$ cat src/rtl/fetch_unit_pkg.sv
// fetch_unit_pkg: shared widths, constants and fetch state encoding
package fetch_unit_pkg;
  localparam int PC_W = 10;
  localparam int INSTR_W = 16;
  localparam logic [15:0] NOP_INSTR = 16'h0000;
  localparam logic [5:0] HALT_OPCODE = 6'h3F;
  typedef enum logic [1:0] {
    FETCH_BOOT = 2'd0,
    FETCH_RUN  = 2'd1,
    FETCH_HALT = 2'd2
  } fetch_state_e;
endpackage

$ cat src/rtl/fetch_pc_gen.sv
// fetch_pc_gen: program counter register with redirect / hold / increment mux
module fetch_pc_gen #(
  parameter int PC_W = fetch_unit_pkg::PC_W,
  parameter logic [PC_W-1:0] RESET_PC = '0
) (
  input  logic            clk,
  input  logic            reset,
  input  logic            redirect_i,
  input  logic [PC_W-1:0] target_i,
  input  logic            advance_i,
  output logic [PC_W-1:0] pc_o
);
  logic [PC_W-1:0] pc_q, pc_d;
  // next pc: redirect beats increment, otherwise hold; increment wraps naturally
  always_comb pc_d = redirect_i ? target_i : advance_i ? pc_q + 1'b1 : pc_q;
  // pc register, synchronous active-low reset
  always_ff @(posedge clk)
    if (!reset) pc_q <= RESET_PC;
    else pc_q <= pc_d;
  assign pc_o = pc_q;
endmodule

$ cat src/rtl/fetch_unit.sv
// fetch_unit: IF stage with pc, IF/ID register, halt detection; FETCH_PERF_COUNT_EN adds fetch/bubble counters
module fetch_unit #(
  parameter int PC_W = fetch_unit_pkg::PC_W,
  parameter int INSTR_W = fetch_unit_pkg::INSTR_W,
  parameter logic [PC_W-1:0] RESET_PC = '0
) (
  input  logic               clk,
  input  logic               reset,
  input  logic               stall,
  input  logic               redirect,
  input  logic [PC_W-1:0]    redirect_target,
  output logic [PC_W-1:0]    rom_addr,
  input  logic [INSTR_W-1:0] rom_data,
  output logic [INSTR_W-1:0] if_id_instr,
  output logic [PC_W-1:0]    if_id_pc,
  output logic               if_id_valid,
  output logic               halted
`ifdef FETCH_PERF_COUNT_EN
  ,
  output logic [15:0]        fetch_count,
  output logic [15:0]        bubble_count
`endif
);
  import fetch_unit_pkg::*;
  fetch_state_e state_q, state_d;
  logic [INSTR_W-1:0] instr_q;
  logic [PC_W-1:0] ipc_q, pc;
  logic valid_q, advance, load_pc, load_fetch, load_bubble, is_halt;
  fetch_pc_gen #(.PC_W(PC_W), .RESET_PC(RESET_PC)) u_pc (
    .clk(clk), .reset(reset), .redirect_i(load_pc), .target_i(redirect_target),
    .advance_i(advance), .pc_o(pc)
  );
  assign is_halt = rom_data[INSTR_W-1 -: 6] == HALT_OPCODE;
  // fetch FSM: decides pc movement and what the IF/ID register loads
  always_comb begin
    state_d = state_q;
    advance = 1'b0;
    load_pc = 1'b0;
    load_fetch = 1'b0;
    load_bubble = 1'b0;
    case (state_q)
      FETCH_BOOT: begin
        state_d = FETCH_RUN;
        load_pc = redirect;
      end
      FETCH_RUN:
        if (redirect) begin
          load_pc = 1'b1;
          load_bubble = 1'b1;
        end else if (!stall) begin
          load_fetch = 1'b1;
          advance = 1'b1;
          state_d = is_halt ? FETCH_HALT : FETCH_RUN;
        end
      FETCH_HALT:
        if (redirect) begin
          load_pc = 1'b1;
          load_bubble = 1'b1;
          state_d = FETCH_RUN;
        end else load_bubble = !stall;
      default: state_d = FETCH_BOOT;
    endcase
  end
  // state and IF/ID pipeline register; a bubble keeps the stale pc
  always_ff @(posedge clk)
    if (!reset) begin
      state_q <= FETCH_BOOT;
      instr_q <= NOP_INSTR;
      ipc_q <= '0;
      valid_q <= 1'b0;
    end else begin
      state_q <= state_d;
      if (load_fetch) begin
        instr_q <= rom_data;
        ipc_q <= pc;
        valid_q <= 1'b1;
      end else if (load_bubble) begin
        instr_q <= NOP_INSTR;
        valid_q <= 1'b0;
      end
    end
  assign rom_addr = pc;
  assign if_id_instr = instr_q;
  assign if_id_pc = ipc_q;
  assign if_id_valid = valid_q;
  assign halted = state_q == FETCH_HALT;
`ifdef FETCH_PERF_COUNT_EN
  logic [15:0] fetch_q, bubble_q;
  // saturating performance counters
  always_ff @(posedge clk)
    if (!reset) begin
      fetch_q <= '0;
      bubble_q <= '0;
    end else begin
      if (load_fetch && fetch_q != 16'hFFFF) fetch_q <= fetch_q + 1'b1;
      if (load_bubble && bubble_q != 16'hFFFF) bubble_q <= bubble_q + 1'b1;
    end
  assign fetch_count = fetch_q;
  assign bubble_count = bubble_q;
`endif
endmodule
$ cat config.mk
export PLATFORM = ihp-sg13g2
export DESIGN_NAME = fetch_unit
export DESIGN_NICKNAME = d
export VERILOG_FILES = /design/src/rtl/fetch_unit_pkg.sv /design/src/rtl/fetch_pc_gen.sv /design/src/rtl/fetch_unit.sv
export SDC_FILE = /design/constraint.sdc
export NUM_CORES = 1
export LEC_CHECK = 0
export BUFFER_PORTS_ARGS = -buffer_cell sg13g2_buf_2
export CORE_ASPECT_RATIO = 0.7
export CORE_MARGIN = 20
export CORE_UTILIZATION = 50
export DETAILED_ROUTE_END_ITERATION = 12
export GPL_ROUTABILITY_DRIVEN = 0
export PLACE_DENSITY = 0.79
export SLEW_MARGIN = 5
export SYNTH_ARGS = -nofsm -noshare
export SYNTH_HDL_FRONTEND = slang
export SYNTH_SLANG_ARGS = --single-unit
export TNS_END_PERCENT = 1
$ cat constraint.sdc
create_clock -name clk -period 1.7 [get_ports clk]
set_input_delay 0.17 -clock clk [delete_from_list [all_inputs] [get_ports clk]]
set_output_delay 0.17 -clock clk [all_outputs]
set_load 0.05 [all_outputs]
# Word-level counts from Yosys, hierarchy flattened
# Index checks and enable logic that the tools add are counted.
dict set report op_classes {
  add_sub_neg 1
  muxes 18
  eq_ne 6
  reduce_logical 6
}
# operator count
set ops {}
lappend ops {{$mux 16} 2}
lappend ops {{$mux 10} 2}
lappend ops {{$add 10x1->10 const B} 1}
lappend ops {{$mux 2} 4}
lappend ops {{$mux 1} 7}
lappend ops {{$eq 6x6->1 const B} 1}
lappend ops {{$ne 2x2->1 const B} 3}
lappend ops {{$pmux 2 s3} 1}
lappend ops {{$pmux 1 s2} 2}
lappend ops {{$reduce_bool 2->1} 2}
lappend ops {{$reduce_and 3->1} 1}
lappend ops {{$eq 2x1->1 const B} 1}
lappend ops {{$eq 2x2->1 const B} 1}
lappend ops {{$logic_not 2->1} 1}
lappend ops {{$reduce_or 2->1} 1}
lappend ops {{$logic_not 1->1} 1}
dict set report totals {
  inputBits 30
  output_inout_bits 38
  ff_bits 39
  wordCells 36
}

# Logic depth before layout (Yosys ltp)
# Gate-level depths: netlist (run 1).
dict set report logic_depth {
  depth_word 5
  depth_mapped 7
  ltp_nobuf 4
}

# Hierarchy
# A second synthesis (run 1) with hierarchy kept.
dict set report unflattened {
  hier_cells 220
  area_unflattened_um2 3650.5
}
# mod seq_area_each_um2 cells_per_inst instances area_per_inst_um2
set by_module_without_submodules {}
lappend by_module_without_submodules {fetch_unit 1420.7 149 1 2583.7}
lappend by_module_without_submodules {fetch_pc_gen 489.9 71 1 1066.9}

# Worst setup path after synthesis (run 1)
# Ideal clock, no wire load.
dict set report synth_timing {
  path_kind {reg-to-reg}
  startpoint {reg state_q[1]}
  endpoint {reg instr_q[10] (netlist: if_id_instr[10])}
  synth_period_minus_slack_ns 1.207
  stages_incl_launch_ff 7
  required_ns 1.576
  n_path_buf 2
  setup_slack_ns 0.493
  arrival_time_ns 1.083
  setup_ns 0.124
  cell_sequence {dfrbpq_1 -> nor2b_1 -> o21ai_1 -> buf_4 -> buf_8 -> a22oi_1 -> nor2_1}
}
dict set report synth_via {
  elab_chain_cells 3
  elab_cells_between_ends 6
  cone_classes {2 x eq/ne; 3 x mux; 1 x reduce/logical}
}
# item line_no
set synth_lines {}
lappend synth_lines {{from (decl)} fetch_unit.sv:25} ;# fetch_state_e state_q, state_d;
lappend synth_lines {{from (signal assigned)} fetch_unit.sv:72} ;# state_q <= state_d;
lappend synth_lines {{$eq 2x2->1} n/a}
lappend synth_lines {{net halted} fetch_unit.sv:17} ;# output logic halted
lappend synth_lines {{$pmux 1 s2} fetch_unit.sv:41} ;# case (state_q)
lappend synth_lines {{$reduce_bool 2->1 (no source line)} n/a}
lappend synth_lines {{to (signal assigned)} fetch_unit.sv:74} ;# instr_q <= rom_data;
lappend synth_lines {{to (decl)} fetch_unit.sv:26} ;# logic [INSTR_W-1:0] instr_q;
# The timed path passes the listed nets, and every way through them passes these cells.
# A chain may end at the register's enable or synchronous reset.

# Final worst setup path (run 1)
dict set report layout_timing {
  startpoint {reg state_q[0]}
  endpoint {reg instr_q[7] (netlist: if_id_instr[7])}
}
dict set report layout_via {
  elab_chain_cells 3
  elab_cells_between_ends 6
  cone_classes {2 x eq/ne; 3 x mux; 1 x reduce/logical}
}
# item line_no
set layout_lines {}
lappend layout_lines {{$eq 2x2->1 or $eq 2x1->1 (tied branches)} fetch_unit.sv:41}
lappend layout_lines {{$pmux 1 s2 or $mux 1 (tied branches)} fetch_unit.sv:41}
lappend layout_lines {{$reduce_bool 2->1 (no source line) or $mux 16 (tied branches)} n/a}
# Several ways; a longest one is shown, not always the timed one.

==> metrics, run 1 <==
DR vias/cell 5.58; leading cell types in the layout, fill and taps excluded buf_2, dfrbpq_1, tiehi; Ys Warns 1; CP max FO 8; HP Class in2reg; Initial Utilization 54.5%; vias in the first global route 1,877; CP startpoint kind flip-flop; maximum number of pins on one net before global-route repair 9; I/O Buffers 67; CTS buffer count 9; final worst path period share 73.8%; WL per Instance 24.3 um; #FFs+latches synth 39; relative slew slack 88.8%; crit end category flip-flop; Overall Global Routing Usage 7.00%; Place WS 0.456 ns; 1st-pass router iterations 4; Post-Syn Instances 204; fillers 338; placed instance area 0.00429 mm^2; Clock Latency Late Sink 0.23 ns; CTS tree built; Hold Vio Cnt, Final 0; most common cell after layout, fill and taps aside buf_2; area delta synth->final 27.3%; min Tclk post-route 1.25 ns; Final TNS setup 0 ns; type of the worst setup path reg2reg; final worst slack 0.446 ns; Synth Area per Inst 17.1 um^2; Leakage 140 nW; Rows 17; register area 0.00191 mm^2; mux contribution to synthesized area 0%; share of layout cells above drive strength 1 25.2%; RSZ-0062 raised after global routing false; IR Drop Worst-Case VDD 8.58 mV; Worst-Margin Slew 0.281 ns; flop-to-flop setup slack 0.45 ns; Vias 1,792; max cap viols 0; CP arrival 1.36 ns; clock-pin slew on the worst setup and hold paths 0.04 ns; hold buffers post-CTS 0; XOR/XNOR share of the synthesized area 0%; Final #Nets 352; Max clock buf depth 2; setup bufs post-CTS 0; # IOs 68; max frequency 0.797 GHz; largest family of logic cells by synthesized area compound AO/OA/AOI/OAI gates; Final setup viols 0; H-tree depth 3; DR iter-0 viols 77; skew final 0.00910 ns; Compound-Gate Fraction of Synth Area 19.9%; clock root buffer buf_4; multi-input logic area 0.00133 mm^2; DIE AREA 0.0153 mm^2; fraction of the mapped netlist area in simple logic gates 18.4%; # resized after CTS 0; synthesized area 0.00348 mm^2; Post-Layout Inst Area 0.00443 mm^2; status finished clean; Final ANT Viol Nets 0; total congestion overflow 0; tap cells 0; worst path required time 1.81 ns; initial antenna violation count 0; CORE AREA 0.00638 mm^2; Chip Height 110 um; Final Slew Violations 0; first-pass GRT wire length 11,900 um; Power Density 423 mW/mm^2; # DRC 0; Unique masters post-synth 27; max-fanout violation count 0; Detailed Place HPWL 6310 um; # diodes 0; sequential area share after synthesis 54.9%; # clock sinks 39; Die W 140 um; routed wire length 7810 um
cells by family (layout without fill, tap and decap cells):
kind of cell | after synthesis | after routing
flops | 39 | 39
other cells | 1 | 39
compound gates | 70 | 70
buf+inv | 22 | 101
simple gates | 72 | 72
metal layers:
metal | wire length [um] | GRT usage (%) | vias to the layer above
Metal4 | 143 | 0 | 0
Metal2 | 3980 | 16.9 | 803
Metal3 | 3690 | 11.8 | 33
Metal5 | 0 | 0 | -
Metal1 | - | - | 956
sequential cells by signal, summed over array words and instances (netlist names):
register / cells
if_id_pc: 10
state_q: 2
if_id_instr: 16
u_pc.pc_o: 10
if_id_valid: 1
cell usage after synthesis:
master,number,share of area (%)
a221oi_1,3,1.3
buf_1,6,1.3
buf_8,4,2.7
nand2_1,14,2.9
a22oi_1,23,7.2
dfrbpq_1,39,55
nor2b_1,2,0.52
nand2b_2,1,0.42
buf_2,2,0.52
nand2_2,1,0.31
nand2b_1,1,0.26
buf_4,2,0.83
nor2b_2,1,0.37
or2_1,3,0.78
and4_1,3,1.3
o21ai_1,19,5.0
nor3_1,6,1.6
nand4_1,4,1.3
a21oi_1,25,6.5
and2_1,2,0.52
tiehi,1,0.21
nor4_1,2,0.63
nor2_2,2,0.63
nor2_1,22,4.6
and3_1,3,1.1
nand3_1,5,1.3
inv_1,8,1.3
final cells by class:
cell class | count | share of cell area, %
timing repair buffer | 83 | 16.3
sequential | 39 | 43.1
tie | 39 | 6.39
inverter | 8 | 0.983
clock inverter | 1 | 0.123
multi-input combinational | 142 | 30.1
clock buffer | 9 | 2.95
report_power, final:
part           internal [mW]  switching [mW]
clock network          0.196           0.206
registers               1.27          0.0193
logic                 0.0561           0.122
total                   1.52           0.348
path summary, 6_finish.rpt:
check	from	to	cells after the start
worst min-delay path	reset	state_q[1]	3
worst max-delay path	state_q[0]	if_id_instr[7]	6
worst max register to register	state_q[0]	if_id_instr[7]	6
worst min register to register	if_id_instr[10]	if_id_instr[10]	2
worst max-delay path, stage by stage, from the launching register on:
cell	delay (ns)
dfrbpq_1	0.23
buf_1	0.16
nor2b_2	0.23
o21ai_1	0.18
buf_1	0.18
a22oi_1	0.11
nor2_1	0.05
stage by stage:
stage | util [%] | hold slack [ns] | cells | total power [mW]
after global placement | 67.3 | 0.290 | 311 | 1.48
after global routing | 69.4 | 0.0923 | 321 | 1.93
after detailed placement | 67.3 | 0.297 | 311 | 1.48
final | 69.4 | 0.108 | 321 | 1.87
after CTS | 69.4 | 0.0989 | 321 | 1.88
after floorplan | - | 0.257 | 242 | 1.42
Note: power is estimated with default switching activity, not from simulation.
==> inputs of run 2 (changes only) <==
==> constraint.sdc (replaced) <==
create_clock -name clk -period 1.3 [get_ports clk]
set_input_delay 0.13 -clock clk [delete_from_list [all_inputs] [get_ports clk]]
set_output_delay 0.13 -clock clk [all_outputs]
set_load 0.05 [all_outputs]
==> metrics, run 2 (synthesized netlist as in run 1, its figures left out) <==
status finished clean; tap cells 0; H-tree depth 3; WL per Instance 25.5 um; clock network fraction of total power 21.3%; CORE AREA 0.00638 mm^2; # clock sinks 39; share of layout cells above drive strength 1 25.2%; vias in the first global route 1,886; Psw 0.455 mW; CP max FO 8; Final ANT Viol Nets 0; CTS buffer count 9; skew final 0.00458 ns; IR Drop Worst-Case VDD 4.26 mV; Final #Nets 352; RSZ-0062 raised after global routing false; Final TNS setup 0 ns; Overall Global Routing Usage 7.35%; Clock Latency Late Sink 0.23 ns; # diodes 0; first-pass GRT wire length 12,400 um; max frequency 0.858 GHz; setup bufs post-CTS 0; CTS tree built; clock-pin slew on the worst setup and hold paths 0.04 ns; type of the worst setup path reg2reg; Vias 1,822; 1st-pass router iterations 4; Die W 140 um; total congestion overflow 0; # IOs 68; HP Class in2reg; relative slew slack 88.2%; maximum number of pins on one net before global-route repair 9; Hold Vio Cnt, Final 0; area delta synth->final 27.3%; DR iter-0 viols 141; Final Slew Violations 0; DR vias/cell 5.68; hold buffers post-CTS 0; most common cell after layout, fill and taps aside buf_2; Rows 17; cell family with most CP delay simple AND/OR/NAND/NOR gates; crit end category flip-flop; I/O Buffers 67; routed wire length 8170 um; final worst path period share 89.7%; sequential share of power 69.1%; # resized after CTS 0; Initial Utilization 54.5%; Chip Height 110 um; initial antenna violation count 0; max cap viols 0; fillers 339; Cell Chain, Critical Path nor2b_2 -> o21ai_1 -> buf_1 -> a22oi_1 -> nor2_1; DIE AREA 0.0153 mm^2; Sw Ratio 18.6%; max reg flops 16; Comb power frac 9.6%; Critical Path Max Stage Delay 0.26 ns; # DRC 0; Final setup viols 0; clock root buffer buf_4; CP startpoint kind flip-flop; Detailed Place HPWL 6580 um; Power Density 553 mW/mm^2; CP arrival 1.28 ns; max-fanout violation count 0; Max clock buf depth 2; leading cell types in the layout, fill and taps excluded buf_2, dfrbpq_1, tiehi; Leakage 138 nW; min Tclk post-route 1.17 ns; Worst-Margin Slew 0.295 ns; CP Buf/Inv Count 1; Int Power 1.99 mW; CP max-delay cell dfrbpq_1; worst path required time 1.41 ns; final core occ 69.4%
## run 2: power groups by stage
stage / registers (mW) / clock network [mW] / logic, mW
3_5_place_dp: 1.71 / 0 / 0.234
6_report: 1.69 / 0.521 / 0.236
5_1_grt: 1.69 / 0.570 / 0.256
4_1_cts: 1.69 / 0.532 / 0.234
2_1_floorplan: 1.76 / 0 / 0.101
3_3_place_gp: 1.71 / 0 / 0.230
## run 2: final timing paths
path | from | slack [ns] | depth (start not counted) | end
setup / recovery | state_q[0] | 0.13 | 5 | if_id_instr[14]
hold / removal | reset | 0.07 | 3 | state_q[1]
setup reg to reg | state_q[0] | 0.13 | 5 | if_id_instr[14]
hold reg to reg | if_id_instr[8] | 0.31 | 2 | if_id_instr[8]
## run 2: final cells by class
cell class / count / area (um^2) / share of cell area, %
Sequential cell: 39 / 1910 / 43.1
Multi-Input combinational cell: 142 / 1330 / 30.1
Inverter: 8 / 43.5 / 0.983
Tie cell: 39 / 283 / 6.39
Clock inverter: 1 / 5.44 / 0.123
Clock buffer: 9 / 131 / 2.95
Timing Repair Buffer: 83 / 724 / 16.3
## run 2: per-layer routing
layer | wire (um) | GRT usage [%] | share of wire (%) | vias to the layer above
Metal3 | 3710 | 12.0 | 45 | 51
Metal5 | 0 | 0 | 0 | -
Metal2 | 4250 | 18.0 | 52 | 813
Metal4 | 207 | 0.151 | 2.5 | 0
Metal1 | - | - | - | 958
## run 2: through the flow
step / cells / cell area [um^2] / setup slack, ns / hold WS (ns) / power (mW)
finish: 321 / 4430 / 0.134 / 0.0678 / 2.45
global route: 321 / 4430 / 0.0213 / 0.0551 / 2.52
CTS: 321 / 4430 / 0.137 / 0.0570 / 2.46
detailed placement: 311 / 4290 / 0.154 / 0.297 / 1.94
global placement: 311 / 4290 / 0.161 / 0.289 / 1.94
floorplan: 242 / 3760 / 0.0934 / 0.217 / 1.86
## run 2: worst reg2reg max path, stage by stage (launching register included)
cell and delay [ns]:
dfrbpq_1 0.26, nor2b_2 0.25, o21ai_1 0.18, buf_1 0.18
a22oi_1 0.12, nor2_1 0.05
==> inputs of run 3 (changes only) <==
--- a/config.mk
+++ b/config.mk
@@ -5,13 +5,14 @@
 export SDC_FILE = /design/constraint.sdc
 export NUM_CORES = 1
 export LEC_CHECK = 0
-export BUFFER_PORTS_ARGS = -buffer_cell sg13g2_buf_2
+export ABC_CLOCK_PERIOD_IN_PS = 1300
 export CORE_ASPECT_RATIO = 0.7
 export CORE_MARGIN = 20
 export CORE_UTILIZATION = 50
 export DETAILED_ROUTE_END_ITERATION = 12
+export DONT_BUFFER_PORTS = 1
 export GPL_ROUTABILITY_DRIVEN = 0
-export PLACE_DENSITY = 0.79
+export PLACE_DENSITY = 0.68
 export SLEW_MARGIN = 5
 export SYNTH_ARGS = -nofsm -noshare
 export SYNTH_HDL_FRONTEND = slang
==> metrics, run 3 (synthesized netlist as in run 1, its figures left out) <==
max reg flops 16; Final TNS setup 0 ns; DIE AREA 0.0153 mm^2; Hold Vio Cnt, Final 0; Worst-Margin Slew 0.294 ns; leading cell types in the layout, fill and taps excluded dfrbpq_1, tiehi, buf_1; Power Density 609 mW/mm^2; Max clock buf depth 2; multi-input logic area 0.00133 mm^2; final core occ 61.6%; RSZ-0062 raised after global routing false; fillers 323; I/O Buffers 0; relative slew slack 88.3%; final worst path period share 91.8%; share of layout cells above drive strength 1 5.24%; total power 2.40 mW; CP max FO 8; Final ANT Viol Nets 0; type of the worst setup path reg2reg; status finished clean; Initial Utilization 54.5%; min Tclk post-route 1.19 ns; clock-pin slew on the worst setup and hold paths 0.04 ns; Cells after DPL 255; flop-to-flop setup slack 0.11 ns; Critical Path Max Stage Delay 0.24 ns; crit end category flip-flop; CP startpoint kind flip-flop; vias in the first global route 1,744; non-filler instance count after layout 267; H-tree depth 3; CORE AREA 0.00638 mm^2; initial antenna violation count 0; 1st-pass router iterations 4; # DRC 0; worst path required time 1.39 ns; total congestion overflow 0; Leakage 170 nW; Overall Global Routing Usage 7.33%; DR vias/cell 6.30; clock root buffer buf_4; register area 0.00191 mm^2; # IOs 68; max frequency 0.838 GHz; CTS tree built; first-pass GRT wire length 12,100 um; max-fanout violation count 0; Vias 1,681; skew final 0.00411 ns; Metal3 GRT Util 12.8%; # diodes 0; CP max-delay cell dfrbpq_1; CP arrival 1.29 ns; Die W 140 um; busiest grt layer Metal2; tap cells 0; IR Drop Worst-Case VDD 6.39 mV; Clock Latency Late Sink 0.23 ns; Final setup viols 0; Final #Nets 298; Final Slew Violations 0; DR iter-0 viols 64; HP Class in2reg; Metal2 usage 17.0%; area delta synth->final 13.1%; Rows 17; Chip Height 110 um; CTS buffer count 9; GR Layer Usage Metal4 0%; WL per Instance 29.0 um; Detailed Place HPWL 6340 um; max cap viols 0; Cell Chain, Critical Path nand2b_2 -> nor2_2 -> buf_1 -> a22oi_1 -> nor2_1; # clock sinks 39; maximum number of pins on one net before global-route repair 12; routed wire length 7750 um
==> run 3: cell types whose count changed in the layout (fill, tap and decap cells not counted), sizes merged <==
cell / before / now
buf: 92 / 36
dlygate4sd3: 0 / 2
==> run 3: worst paths after layout <==
kind | from | to | cells after the start
max | state_q[1] | if_id_instr[7] | 5
min | rom_data[0] | if_id_instr[0] | 2
max reg2reg | state_q[1] | if_id_instr[7] | 5
min reg2reg | u_pc.pc_o[5] | if_id_pc[5] | 2
==> run 3: metrics by stage <==
step / hold slack, ns / worst slack (ns) / cell area (um^2)
6_report: 0.0306 / 0.107 / 3940
5_1_grt: 0.00694 / 0.0291 / 3940
4_1_cts: 0.0187 / 0.129 / 3920
3_5_place_dp: 0.234 / 0.151 / 3770
3_3_place_gp: 0.227 / 0.253 / 3770
2_1_floorplan: 0.217 / 0.0934 / 3760
==> run 3: where the power goes <==
part | internal (mW) | switching (mW) | total [mW]
combinational | 0.0416 | 0.114 | 0.156
clock | 0.255 | 0.260 | 0.516
sequential | 1.67 | 0.0588 | 1.72
==> run 3: final cells by class <==
class,instances,area share (%)
multi-input combinational,142,33.9
clock buffer,9,3.32
clock inverter,1,0.138
inverter,8,1.11
tie,39,7.19
timing repair buffer,29,5.81
sequential,39,48.5
==> run 3: routing by layer <==
metal   share of wire, %  wire [um]
Metal2                46       3570
Metal3                50       3890
Metal4               3.8        292
Metal5                 0          0
==> run 3: worst max-delay path, delay by kind of cell, from the launching register on <==
family,cells,cell delay (ns)
AND/OR/NAND/NOR,3,0.47
flip-flops,1,0.24
buffers and inverters,1,0.21
AO/OA/AOI/OAI,1,0.14
==> run 3: repair_timing <==
item | in CTS | in global routing
hold buffers | 1 | 1
hold endpoints to repair | 2 | 1
resized for setup | 0 | 0
setup buffers | 0 | 0
